`src/rtl/vga_ctrl.sv`:
```
// VGA timing generator and pixel output stage (640x480@60 class), one pixel per clk.
// Latency: the address is combinational from the counters; pins lag the counters by DATA_LAT+1 cycles.
// Backpressure: none. The block free-runs; the pixel source must answer within DATA_LAT cycles.
// Optional macro VGA_CTRL_PATTERN_EN adds pattern_sel and an 8-bar colour test pattern.
module vga_ctrl #(
  parameter int H_SYNC   = 96,
  parameter int H_BACK   = 48,
  parameter int H_ACTIVE = 640,
  parameter int H_FRONT  = 16,
  parameter int V_SYNC   = 2,
  parameter int V_BACK   = 33,
  parameter int V_ACTIVE = 480,
  parameter int V_FRONT  = 10,
  parameter int DATA_LAT = 1
) (
  input  logic        clk,
  input  logic        rst,
  input  logic [23:0] vga_data,
`ifdef VGA_CTRL_PATTERN_EN
  input  logic        pattern_sel,
`endif
  output logic [9:0]  h_addr,
  output logic [9:0]  v_addr,
  output logic        addr_valid,
  output logic        hsync,
  output logic        vsync,
  output logic        valid,
  output logic [7:0]  vga_r,
  output logic [7:0]  vga_g,
  output logic [7:0]  vga_b,
  output logic        frame_start,
  output logic [15:0] frame_cnt
);

  localparam int H_TOTAL = H_SYNC + H_BACK + H_ACTIVE + H_FRONT;
  localparam int V_TOTAL = V_SYNC + V_BACK + V_ACTIVE + V_FRONT;

  localparam logic [9:0]  H_LAST    = 10'(H_TOTAL - 1);
  localparam logic [9:0]  V_LAST    = 10'(V_TOTAL - 1);
  localparam logic [9:0]  H_SYN_END = 10'(H_SYNC);
  localparam logic [9:0]  V_SYN_END = 10'(V_SYNC);
  localparam logic [9:0]  H_ACT_BEG = 10'(H_SYNC + H_BACK);
  localparam logic [9:0]  V_ACT_BEG = 10'(V_SYNC + V_BACK);
  // One bit wider: with no front porch the end of active equals the total.
  localparam logic [10:0] H_ACT_END = 11'(H_SYNC + H_BACK + H_ACTIVE);
  localparam logic [10:0] V_ACT_END = 11'(V_SYNC + V_BACK + V_ACTIVE);

  if (H_TOTAL > 1024 || V_TOTAL > 1024) begin : g_bad_total
    $error("vga_ctrl: H_TOTAL and V_TOTAL must not exceed 1024");
  end
  if (DATA_LAT < 1 || DATA_LAT > 4) begin : g_bad_lat
    $error("vga_ctrl: DATA_LAT must be in 1..4");
  end

  logic [9:0]          r_h_cnt;
  logic [9:0]          r_v_cnt;
  logic [DATA_LAT-1:0] r_hs_d;
  logic [DATA_LAT-1:0] r_vs_d;
  logic [DATA_LAT-1:0] r_av_d;
  logic                r_hsync;
  logic                r_vsync;
  logic                r_valid;
  logic [23:0]         r_rgb;
  logic                r_frame_start;
  logic [15:0]         r_frame_cnt;
  logic                r_first_frame;

  logic                w_h_act;
  logic                w_v_act;
  logic                w_hs_raw;
  logic                w_vs_raw;
  logic                w_at_origin;
  logic [DATA_LAT:0]   w_hs_line;
  logic [DATA_LAT:0]   w_vs_line;
  logic [DATA_LAT:0]   w_av_line;
  logic [23:0]         w_pix;

  assign w_h_act     = (r_h_cnt >= H_ACT_BEG) && ({1'b0, r_h_cnt} < H_ACT_END);
  assign w_v_act     = (r_v_cnt >= V_ACT_BEG) && ({1'b0, r_v_cnt} < V_ACT_END);
  assign addr_valid  = w_h_act & w_v_act;
  assign h_addr      = w_h_act ? (r_h_cnt - H_ACT_BEG) : 10'd0;
  assign v_addr      = w_v_act ? (r_v_cnt - V_ACT_BEG) : 10'd0;
  assign w_hs_raw    = ~(r_h_cnt < H_SYN_END);
  assign w_vs_raw    = ~(r_v_cnt < V_SYN_END);
  assign w_at_origin = (r_h_cnt == 10'd0) && (r_v_cnt == 10'd0);

  // Stage 0 of each delay line is the raw value; the register holds stages 1..DATA_LAT.
  assign w_hs_line = {r_hs_d, w_hs_raw};
  assign w_vs_line = {r_vs_d, w_vs_raw};
  assign w_av_line = {r_av_d, addr_valid};

`ifdef VGA_CTRL_PATTERN_EN
  localparam logic [9:0] BAR_W = 10'(H_ACTIVE / 8);

  logic [DATA_LAT-1:0][9:0] r_ha_d;
  logic [DATA_LAT:0][9:0]   w_ha_line;
  logic [2:0]               w_bar_idx;
  logic [23:0]              w_bar;

  assign w_ha_line = {r_ha_d, h_addr};
  assign w_bar_idx = 3'(r_ha_d[DATA_LAT-1] / BAR_W);
  // Bars run white, yellow, cyan, green, magenta, red, blue, black: R off for idx[1], G for idx[2], B for idx[0].
  assign w_bar     = {{8{~w_bar_idx[1]}}, {8{~w_bar_idx[2]}}, {8{~w_bar_idx[0]}}};
  assign w_pix     = pattern_sel ? w_bar : vga_data;

  // Column delay line so the bar index lines up with the vga_data path.
  always_ff @(posedge clk) begin
    if (!rst) r_ha_d <= '0;
    else      r_ha_d <= w_ha_line[DATA_LAT-1:0];
  end
`else
  assign w_pix = vga_data;
`endif

  // Horizontal/vertical position counters; vertical steps on every line wrap.
  always_ff @(posedge clk) begin
    if (!rst) begin
      r_h_cnt <= 10'd0;
      r_v_cnt <= 10'd0;
    end else if (r_h_cnt == H_LAST) begin
      r_h_cnt <= 10'd0;
      r_v_cnt <= (r_v_cnt == V_LAST) ? 10'd0 : r_v_cnt + 10'd1;
    end else begin
      r_h_cnt <= r_h_cnt + 10'd1;
    end
  end

  // Delay syncs and blank by the source latency; reset flushes them to inactive.
  always_ff @(posedge clk) begin
    if (!rst) begin
      r_hs_d <= '1;
      r_vs_d <= '1;
      r_av_d <= '0;
    end else begin
      r_hs_d <= w_hs_line[DATA_LAT-1:0];
      r_vs_d <= w_vs_line[DATA_LAT-1:0];
      r_av_d <= w_av_line[DATA_LAT-1:0];
    end
  end

  // Pin register: samples delayed timing together with the returning pixel; colour forced to 0 in blanking.
  always_ff @(posedge clk) begin
    if (!rst) begin
      r_hsync <= 1'b1;
      r_vsync <= 1'b1;
      r_valid <= 1'b0;
      r_rgb   <= 24'd0;
    end else begin
      r_hsync <= r_hs_d[DATA_LAT-1];
      r_vsync <= r_vs_d[DATA_LAT-1];
      r_valid <= r_av_d[DATA_LAT-1];
      r_rgb   <= r_av_d[DATA_LAT-1] ? w_pix : 24'd0;
    end
  end

  // Frame pulse and counter; the frame that starts right after reset is not counted as completed.
  always_ff @(posedge clk) begin
    if (!rst) begin
      r_frame_start <= 1'b0;
      r_frame_cnt   <= 16'd0;
      r_first_frame <= 1'b1;
    end else begin
      r_frame_start <= w_at_origin;
      if (w_at_origin) begin
        if (r_first_frame) r_first_frame <= 1'b0;
        else               r_frame_cnt   <= r_frame_cnt + 16'd1;
      end
    end
  end

  assign hsync       = r_hsync;
  assign vsync       = r_vsync;
  assign valid       = r_valid;
  assign vga_r       = r_rgb[23:16];
  assign vga_g       = r_rgb[15:8];
  assign vga_b       = r_rgb[7:0];
  assign frame_start = r_frame_start;
  assign frame_cnt   = r_frame_cnt;

endmodule

```
`config.mk`:
```
export PLATFORM = ihp-sg13g2
export DESIGN_NAME = vga_ctrl
export DESIGN_NICKNAME = d
export VERILOG_FILES = /design/src/rtl/vga_ctrl.sv
export SDC_FILE = /design/constraint.sdc
export NUM_CORES = 1
export LEC_CHECK = 0
export BUFFER_PORTS_ARGS = -buffer_cell sg13g2_buf_4
export CORE_MARGIN = 24
export CORE_UTILIZATION = 58
export DETAILED_ROUTE_END_ITERATION = 8
export PLACE_DENSITY = 0.88
export SETUP_SLACK_MARGIN = 0.15
export SYNTH_ARGS = -nofsm -noshare
export SYNTH_HDL_FRONTEND = slang
export SYNTH_SLANG_ARGS = --single-unit
```
`constraint.sdc`:
```
create_clock -name clk -period 3.3 [get_ports clk]
set_clock_uncertainty 0.2 [all_clocks]
set_input_delay 0.495 -clock clk [delete_from_list [all_inputs] [get_ports clk]]
set_output_delay 0.495 -clock clk [all_outputs]
set_load 0.03 [all_outputs]
```
==> summary.txt, run 1 <==
outcome: complete, but fails checks
failing checks: fanout limit
final worst-path cycle share: 0.710
First-pass DRT Iterations: 4
Max H-tree Level: 4
Core ar.: 9950 µm²
vias post-DR: 2754
residual overflow from global routing: 0
nets@finish: 534
number of hold buffers added after CTS: 0
slowest CP cell: dfrbpq_1
tapcell count: 0
post-synth top area cell: dfrbpq_1
share of the yosys chip area belonging to registers: 0.559
Synth warnings: 1
endpoints failing setup: 0
HP Class: flop to flop
Mapped Area: 5960 µm²
hpwl dp: 9820 µm
# rows: 26
Reg2Reg Depth: 7
IO Count: 91
area growth from synthesis to layout: 36.5%
share of cells above drive strength 1: 0.216
final RePlAce weighted congestion: 0.552
Placement Setup Slack: 1.35 ns
worst hold path depth: 1
gr usage total: 0.0823
Worst path max stage delay: 0.22 ns
hold wc startpoint: r_vs_d
Hold Fails Final Rpt: 0
Worst Path Max Fanout: 7
Worst Tran Pin Value: 0.427 ns
vias in the first global route: 2851
Critical R2R Launch: r_h_cnt[4]
worst path arrival time: 1.65 ns
post-CTS setup buffers: 0
Final Critical Period: 2.34 ns
die area: 22300 µm²
post-CTS resize count: 0
Mapped Cells: 334
first-pass GRT wire length: 20000 µm
Worst-Skew Late Latency: 0.33 ns
clk sinks: 68
Root Driver: buf_4
setup slack, reg-to-reg: 1.38 ns
Setup crit end kind: output pin
Ant. Diodes: 0
kind of critical path: flop to output pin
Power per Cell Area: 221 nW/µm²
PortBufs: 89
syn_area_per_cell: 17.8 µm²
Startpoint Class: flop
top_reg_cell synth: dfrbpq_1
number of synthesized register bits: 68
CTS max path bufs: 2
Leak Pwr: 178 nW
clock slew at reported path FFs: 0.03 ns
max-fanout violation count: 1
Non-Filler Instances: 518
Rel. slew slack: 0.830
critical path depth in cells: 7
Num CTS Buffers: 17
drt wl/cell: 24.6 µm
Cell variety after synth: 29
DP Cell Count: 489
initial antenna violation count: 0
capturing point of the worst reg2reg path: frame_cnt[11]
via/cell ratio: 5.32
final setup margin: 0.958 ns
fmax: 0.427 GHz
family with the most delay on the worst path: simple AND/OR/NAND/NOR gates
CP bufs+invs: 2
RSZ-0062 raised after global routing: no
Hold Crit Endpoint: vsync
crit-path cells: and2_1 -> nor3_1 -> and2_1 -> a22oi_1 -> buf_1 -> nor3_1 -> buf_4
Max Cap Viol: 0
final wirelength: 12800 µm
share of the synthesized area in the top cell type: 0.559
Synth area leaders: dfrbpq_1, xnor2_1, nor2_1, and2_1, nor4_1
CTS tree: built
die height: 149 µm
Setup TNS Final: 0 ns
drc violations: 0
pin count of the biggest net entering global routing: 17
DR iter-0 viols: 273
Max IR drop VDD: 1.96 mV
Slew Viols, Final: 0
final antenna-violating net count: 0
DIE WIDTH: 149 µm
Critical Path RT: 2.60 ns
Starting Density: 0.599
[worst reg2reg max path: stages (launching register included)]
cell and delay (ns):
dfrbpq_1 0.24, nor4_2 0.22, nand4_1 0.34, buf_1 0.21
buf_1 0.18, nor4_1 0.23, xnor2_1 0.13, nor2_1 0.04
[stage by stage]
| stage | hold WS (ns) | power [W] | cell area [µm²] | utilization |
|---|---|---|---|---|
| after floorplan | 0.0517 | 0.00117 | 6450 | - |
| after global placement | 0.0578 | 0.00120 | 7680 | 0.771 |
| after detailed placement | 0.0659 | 0.00120 | 7680 | 0.771 |
| after CTS | 0.0730 | 0.00180 | 8130 | 0.817 |
| after global routing | 0.0805 | 0.00185 | 8130 | 0.817 |
| final | 0.0684 | 0.00180 | 8130 | 0.817 |
[power breakdown]
group	internal [W]	total, W	switching (W)
logic	0.0000261	0.0000613	0.0000352
clock network	0.000376	0.000607	0.000232
registers	0.00112	0.00113	0.00000587
total	0.00152	0.00180	0.000273
[metal layers]
metal,up-vias,wire length [µm],GRT usage
Metal2,1225,6810,0.224
Metal3,86,5490,0.117
Metal4,0,451,0.00104
Metal1,1443,-,-
Metal5,-,0,0
[layout make-up]
cell class	count	area, µm²
inverter	12	65.3
sequential	68	3330
multi-input combinational	232	2350
tie	69	501
fill	379	1820
clock buffer	17	392
timing repair buffer	108	1430
clock inverter	12	65.3
[synthesized netlist by cell type (6+ instances only)]
| cell type | count |
|---|---|
| dfrbpq_1 | 68 |
| nor2_1 | 51 |
| and2_1 | 34 |
| xnor2_1 | 28 |
| nand2_1 | 16 |
| nor3_1 | 14 |
| nor4_1 | 13 |
| inv_1 | 12 |
| o21ai_1 | 10 |
| a21oi_1 | 8 |
| buf_1 | 8 |
| xor2_1 | 8 |
| nand3_1 | 7 |
| buf_2 | 6 |
| buf_4 | 6 |
| nand2b_1 | 6 |
| nand4_1 | 6 |
| nor4_2 | 6 |
[state kept, by name, summed over array words and instances, names as in the netlist]
register       flops
r_vs_d             1
r_first_frame      1
vsync              1
r_hs_d             1
r_h_cnt           10
r_v_cnt           10
r_rgb             24
frame_cnt         16
valid              1
hsync              1
r_av_d             1
frame_start        1
[logic make-up after synthesis]
group	Yosys count	synth area share
compound gates	21	0.0335
flops	68	0.559
other cells	2	0.00244
simple gates	175	0.273
xor+xnor	36	0.0877
buf+inv	32	0.0444
[cells in the final DEF, fill, tap and decap left out, types with 14 or more instances in the layout]
cell / netlist / final
buf_4: 6 / 90
dfrbpq_1: 68 / 68
tiehi: 1 / 68
nor2_1: 51 / 51
and2_1: 34 / 34
xnor2_1: 28 / 28
inv_1: 12 / 24
buf_1: 8 / 19
nand2_1: 16 / 16
buf_8: 0 / 16
nor3_1: 14 / 14
[worst max-delay path by stage]
stage / slack (ns) / from / end
floorplan: 1.43 / r_v_cnt[0] / v_addr[5]
global placement: 1.42 / r_v_cnt[1] / v_addr[5]
detailed placement: 1.35 / r_v_cnt[1] / v_addr[5]
CTS: 0.97 / r_v_cnt[1] / v_addr[5]
global route: 0.83 / r_v_cnt[1] / v_addr[5]
finish: 0.96 / r_v_cnt[1] / v_addr[5]
No activity file was read; power rests on OpenSTA's default activity.
==> inputs of run 2 (changes only) <==
- ABC_AREA: default -> 1
- CORE_UTILIZATION: 58 -> 53
- PLACE_DENSITY: 0.88 -> 0.81
- clock period: 3.3 -> 2.2 ns (I/O delays scaled with it)
==> summary.txt, run 2 <==
Root Driver: buf_4
Mapped Area: 5750 µm² (-3.5%)
hpwl dp: 9380 µm (-4.5%)
Power per Cell Area: 321 nW/µm² (+45%)
DIE WIDTH: 152 µm (+1.9%)
share of the synthesized area in the top cell type: 0.579 (+0.0205)
Worst Path Max Fanout: 6 (-1)
Worst-Skew Late Latency: 0.33 ns (about the same)
nets@finish: 592 (+11%)
hold wc startpoint: r_vs_d
worst path arrival time: 1.50 ns (-0.15 ns)
# rows: 26 (unchanged)
Metal4 wire length: 391 µm (-13%)
slowest CP cell: dfrbpq_2
RSZ-0062 raised after global routing: yes
Placement Setup Slack: 0.240 ns (-1.11 ns)
fmax: 0.493 GHz
die height: 152 µm (+1.9%)
outcome: complete, but fails checks
Rel. slew slack: 0.890 (+0.0605)
Setup crit end kind: output pin
most frequent cells in the layout: buf_4, tiehi, dfrbpq_1, nor2_1, inv_1
syn_area_per_cell: 16.5 µm² (-7.7%)
area growth from synthesis to layout: 49.0%
Max Cap Viol: 0 (unchanged)
first-pass GRT wire length: 21800 µm (+9.3%)
Ant. Diodes: 0 (unchanged)
kind of critical path: flop to output pin
pin count of the biggest net entering global routing: 17 (unchanged)
number of synthesized register bits: 68 (unchanged)
Leak Pwr: 181 nW (+1.7%)
clk sinks: 68 (unchanged)
CP bufs+invs: 4 (+2)
crit path from: r_v_cnt[2]
Startpoint Class: flop
DP Area: 7550 µm² (-1.7%)
most common cell in the netlist: dfrbpq_1
CTS max path bufs: 2 (unchanged)
drt wl/cell: 25.0 µm (+1.5%)
Max IR drop VDD: 3.73 mV (+91%)
family with the most delay on the worst path: simple AND/OR/NAND/NOR gates
top_reg_cell synth: dfrbpq_1
final worst-path cycle share: 0.922
Starting Density: 0.564 (-0.0345)
Critical Path RT: 1.67 ns (-0.93 ns)
clock slew at reported path FFs: 0.03 ns (about the same)
worst hold slack: 0.0688 ns (+0.000404 ns)
Hold Fails Final Rpt: 0 (unchanged)
WL Metal2: 7800 µm (+15%)
Final Critical Period: 2.03 ns
post-synth top area cell: dfrbpq_1
tapcell count: 0 (unchanged)
Synth area leaders: dfrbpq_1, nor2_1, nor2b_1, nand2_1, nor3_1
commonest non-fill, non-tap cell in the layout: buf_4
register with the most flip-flops: r_rgb
via/cell ratio: 5.29 (-0.47%)
max-fanout violation count: 1 (unchanged)
DR iter-0 viols: 202 (-26%)
share of the yosys chip area belonging to registers: 0.579 (+0.0205)
DP Cell Count: 508 (+3.9%)
HP Class: flop to flop
Mapped Cells: 349 (+4.5%)
share of cells above drive strength 1: 0.266 (+0.0494)
Setup TNS Final: 0 ns (unchanged)
final wirelength: 14400 µm (+13%)
gr usage total: 0.0841 (+0.00188)
IO Count: 91 (unchanged)
Non-Filler Instances: 576 (+11%)
initial antenna violation count: 0 (unchanged)
Num CTS Buffers: 17 (unchanged)
Most Frequent Cell on Critical Path: nand2_2
Design Area, Final: 8570 µm² (+5.3%)
Synth warnings: 1 (unchanged)
Metal3 WL: 6190 µm (+13%)
PortBufs: 89 (unchanged)
CTS tree: built
final RePlAce weighted congestion: 0.574 (+4.0%)
final antenna-violating net count: 0 (unchanged)
drc violations: 0 (unchanged)
Post-synth top cells: dfrbpq_1, nor2_1, inv_1, nand2_1, nor2b_1
Max H-tree Level: 4 (unchanged)
crit-path cells: nor2_2 -> nand2_2 -> inv_2 -> nand2_2 -> nand2_2 -> inv_4 -> nor2_2 -> nand2b_1 -> a22oi_1 -> buf_2 -> a21oi_1 -> buf_4
Core ar.: 10200 µm² (+2.4%)
Worst path max stage delay: 0.21 ns (about the same)
max reg flops: 24 (unchanged)
residual overflow from global routing: 0 (unchanged)
Worst Tran Pin Value: 0.275 ns (-0.152 ns)
die area: 23200 µm² (+3.8%)
Slew Viols, Final: 0 (unchanged)
vias in the first global route: 3011 (+5.6%)
final setup margin: 0.172 ns (-0.786 ns)
Cell variety after synth: 30 (+3.4%)
failing checks: fanout limit
First-pass DRT Iterations: 4 (unchanged)
Critical R2R Launch: r_v_cnt[6]
endpoints failing setup: 0 (unchanged)
vias post-DR: 3048 (+11%)
[run 2: changes by cell type after synthesis, moves of 6 or more]
cell	before	now
nor2b_1	5	30
a21oi_1	8	21
nor2_2	0	6
inv_1	12	35
xnor2_1	28	8
nand2_1	16	35
and2_1	34	3
nor4_1	13	1
nor3_1	14	28
nand2_2	0	10
[run 2: final timing paths]
| kind | to | slack, ns | cells past startpoint |
|---|---|---|---|
| worst min register to register | vsync | 0.07 | 1 |
| worst max register to register | frame_cnt[4] | 0.31 | 12 |
| worst min-delay path | vsync | 0.07 | 1 |
| worst max-delay path | v_addr[4] | 0.17 | 12 |
[run 2: layout make-up]
cell class | count | area (µm²)
timing repair buffer | 140 | 1900
tie | 69 | 501
clock inverter | 12 | 65.3
multi-input combinational | 229 | 2120
inverter | 41 | 249
fill | 342 | 1620
sequential | 68 | 3340
clock buffer | 17 | 392
[run 2: kinds of logic after synthesis]
kind of cell,Yosys count,synth area share
AND/OR/NAND/NOR,186,0.283
flip-flops,68,0.579
buffers and inverters,50,0.0549
AO/OA/AOI/OAI,31,0.0499
XOR/XNOR,12,0.0303
other,2,0.00252
[run 2: per-stage QoR]
stage / utilization / power (W)
after floorplan: - / 0.00176
after detailed placement: 0.741 / 0.00180
after CTS: 0.830 / 0.00274
after global placement: 0.741 / 0.00180
final: 0.841 / 0.00275
after global routing: 0.841 / 0.00284
[run 2: per-layer routing]
metal,part of all wire,global-route usage,vias to the layer above
Metal1,-,-,1544
Metal2,0.54,0.222,1421
Metal3,0.43,0.125,81
Metal4,0.027,0.000967,2
Metal5,0.00063,0,-
[run 2: timing repair]
| item | in CTS | in global routing |
|---|---|---|
| hold endpoints to repair | 26 | 0 |
| gates resized for setup | 10 | 8 |
| setup endpoints to repair | 10 | 15 |
| setup buffers | 2 | 12 |
| pin swaps | 1 | 5 |
| cloned | 0 | 0 |
| hold buffers | 25 | 0 |
[run 2: worst register-to-register path: cells and delay by family, from the launching register on]
family                 cells  stage delay, ns
XOR/XNOR                   1            0.13
flip-flops                 1            0.23
buffers and inverters      4            0.38
AND/OR/NAND/NOR            7            0.82
[run 2: power breakdown]
group / total, W / switching [W] / internal (W)
combinational: 0.000131 / 0.0000607 / 0.0000704
sequential: 0.00169 / 0.00000540 / 0.00168
clock: 0.000929 / 0.000365 / 0.000564
total: 0.00275 / 0.000431 / 0.00232
==> inputs of run 3 (changes only) <==
- CTS_CLUSTER_SIZE: default -> 7
- clock period: 2.2 -> 2.22 ns (I/O delays scaled with it)
==> summary.txt, run 3 (synthesis gave the netlist of run 2 again) <==
Core ar.: 10200 µm² (unchanged)
Critical Path RT: 1.69 ns (+0.02 ns)
pin count of the biggest net entering global routing: 17 (unchanged)
Worst-Skew Late Latency: 0.33 ns (about the same)
clk sinks: 68 (unchanged)
clock slew at reported path FFs: 0.03 ns (about the same)
residual overflow from global routing: 0 (unchanged)
Final Critical Period: 2.00 ns
Max H-tree Level: 4 (unchanged)
IO Count: 91 (unchanged)
Ant. Diodes: 0 (unchanged)
commonest non-fill, non-tap cell in the layout: buf_4
drc violations: 0 (unchanged)
Worst Tran Pin Value: 0.270 ns (-0.00578 ns)
Max IR drop VDD: 2.91 mV (-22%)
Root Driver: buf_4
Max Cap Viol: 0 (unchanged)
Critical R2R Launch: r_v_cnt[6]
die area: 23200 µm² (unchanged)
Leak Pwr: 174 nW (-3.7%)
final antenna-violating net count: 0 (unchanged)
max reg flops: 24 (unchanged)
CTS max path bufs: 2 (unchanged)
share of cells above drive strength 1: 0.267 (+0.00127)
First-pass DRT Iterations: 4 (unchanged)
Worst Path Max Fanout: 5 (-1)
final wirelength: 14200 µm (-1.5%)
Setup TNS Final: 0 ns (unchanged)
WL Metal2: 7550 µm (-3.3%)
tapcell count: 0 (unchanged)
hold wc startpoint: r_vs_d
fmax: 0.499 GHz
final setup margin: 0.218 ns (+0.0462 ns)
Metal3 WL: 6000 µm (-3.0%)
drt wl/cell: 24.6 µm (-1.7%)
die height: 152 µm (unchanged)
CTS tree: built
Startpoint Class: flop
Hold Fails Final Rpt: 0 (unchanged)
sequential share of power: 0.615 (about the same)
initial antenna violation count: 0 (unchanged)
max-fanout violation count: 1 (unchanged)
Power Total: 0.00272 W (-1.1%)
final RePlAce weighted congestion: 0.573 (-0.14%)
most frequent cells in the layout: buf_4, tiehi, dfrbpq_1, nor2_1, inv_1
HP Class: flop to flop
vias in the first global route: 2955 (-1.9%)
Metal4 wire length: 628 µm (+61%)
fin util: 0.844 (+0.00285)
switching pwr: 0.000422 W (-2.2%)
clock network power share: 0.337 (about the same)
PortBufs: 89 (unchanged)
Num CTS Buffers: 17 (unchanged)
vias post-DR: 3015 (-1.1%)
DR iter-0 viols: 262 (+30%)
DIE WIDTH: 152 µm (unchanged)
Rel. slew slack: 0.892 (+0.00230)
area growth from synthesis to layout: 49.5%
share of total power in combinational logic: 0.048 (about the same)
Slew Viols, Final: 0 (unchanged)
Starting Density: 0.564 (unchanged)
first-pass GRT wire length: 21300 µm (-2.7%)
outcome: complete, but fails checks
gr usage total: 0.0824 (-0.00173)
register with the most flip-flops: r_rgb
worst hold slack: 0.0681 ns (-0.000793 ns)
Power per Cell Area: 316 nW/µm² (-1.4%)
kind of critical path: flop to output pin
sw frac: 0.155 (-0.00171)
nets@finish: 593 (+0.17%)
worst path arrival time: 1.47 ns (-0.03 ns)
Placement Setup Slack: 0.183 ns (-0.0573 ns)
final worst-path cycle share: 0.902
# rows: 26 (unchanged)
failing checks: fanout limit
Setup crit end kind: output pin
via/cell ratio: 5.23 (-1.3%)
hpwl dp: 9530 µm (+1.6%)
crit path from: r_v_cnt[3]
Int Power: 0.00230 W (-0.89%)
RSZ-0062 raised after global routing: no
endpoints failing setup: 0 (unchanged)
[run 3: cell types whose count changed in the layout (fill, tap and decap cells not counted), sizes merged]
cell  before  now
buf      132  133
[run 3: cell type report]
cell class,count,area (µm²)
tie,69,501
sequential,68,3340
clock buffer,17,392
timing repair buffer,141,1920
fill,366,1590
inverter,41,249
multi-input combinational,229,2140
clock inverter,12,65.3
[run 3: worst paths after layout]
check	end	slack, ns	depth (start not counted)
max reg2reg	frame_cnt[6]	0.41	12
min	vsync	0.07	1
min reg2reg	vsync	0.07	1
max	v_addr[8]	0.22	12
[run 3: power groups by stage]
stage,combinational [W],clock [W],sequential (W)
after CTS,0.000124,0.000926,0.00167
after global placement,0.0000935,0,0.00169
after floorplan,0.0000486,0,0.00169
after detailed placement,0.0000949,0,0.00169
after global routing,0.000141,0.000990,0.00167
final,0.000130,0.000915,0.00167
[run 3: what timing repair did]
| item | CTS | global route |
|---|---|---|
| gates cloned | 0 | 0 |
| pin swaps | 1 | 5 |
| hold buffers | 25 | 0 |
| endpoints found under the hold margin | 27 | 0 |
| gates resized for setup | 11 | 9 |
| setup buffers | 2 | 13 |
| endpoints found under the setup margin | 10 | 10 |
[run 3: stage by stage]
stage | instances | area (µm²)
after global routing | 577 | 8600
final | 577 | 8600
after detailed placement | 508 | 7550
after global placement | 508 | 7550
after CTS | 564 | 8460
after floorplan | 416 | 6240
[run 3: metal layers]
metal / vias up / part of all wire / GRT usage
Metal1: 1543 / - / -
Metal2: 1395 / 0.53 / 0.215
Metal3: 77 / 0.42 / 0.124
Metal4: 0 / 0.044 / 0.000774
Metal5: - / 0 / 0
[run 3: worst max-delay path, stage by stage (launching register included)]
cell and delay [ns]:
dfrbpq_2 0.20, nor2_2 0.07, nand2_2 0.07, inv_2 0.05, nand2_2 0.06, nand2_2 0.05, inv_4 0.03, nor2_2 0.07
nand2b_1 0.10, a22oi_1 0.12, buf_2 0.15, a21oi_2 0.06, buf_8 0.10
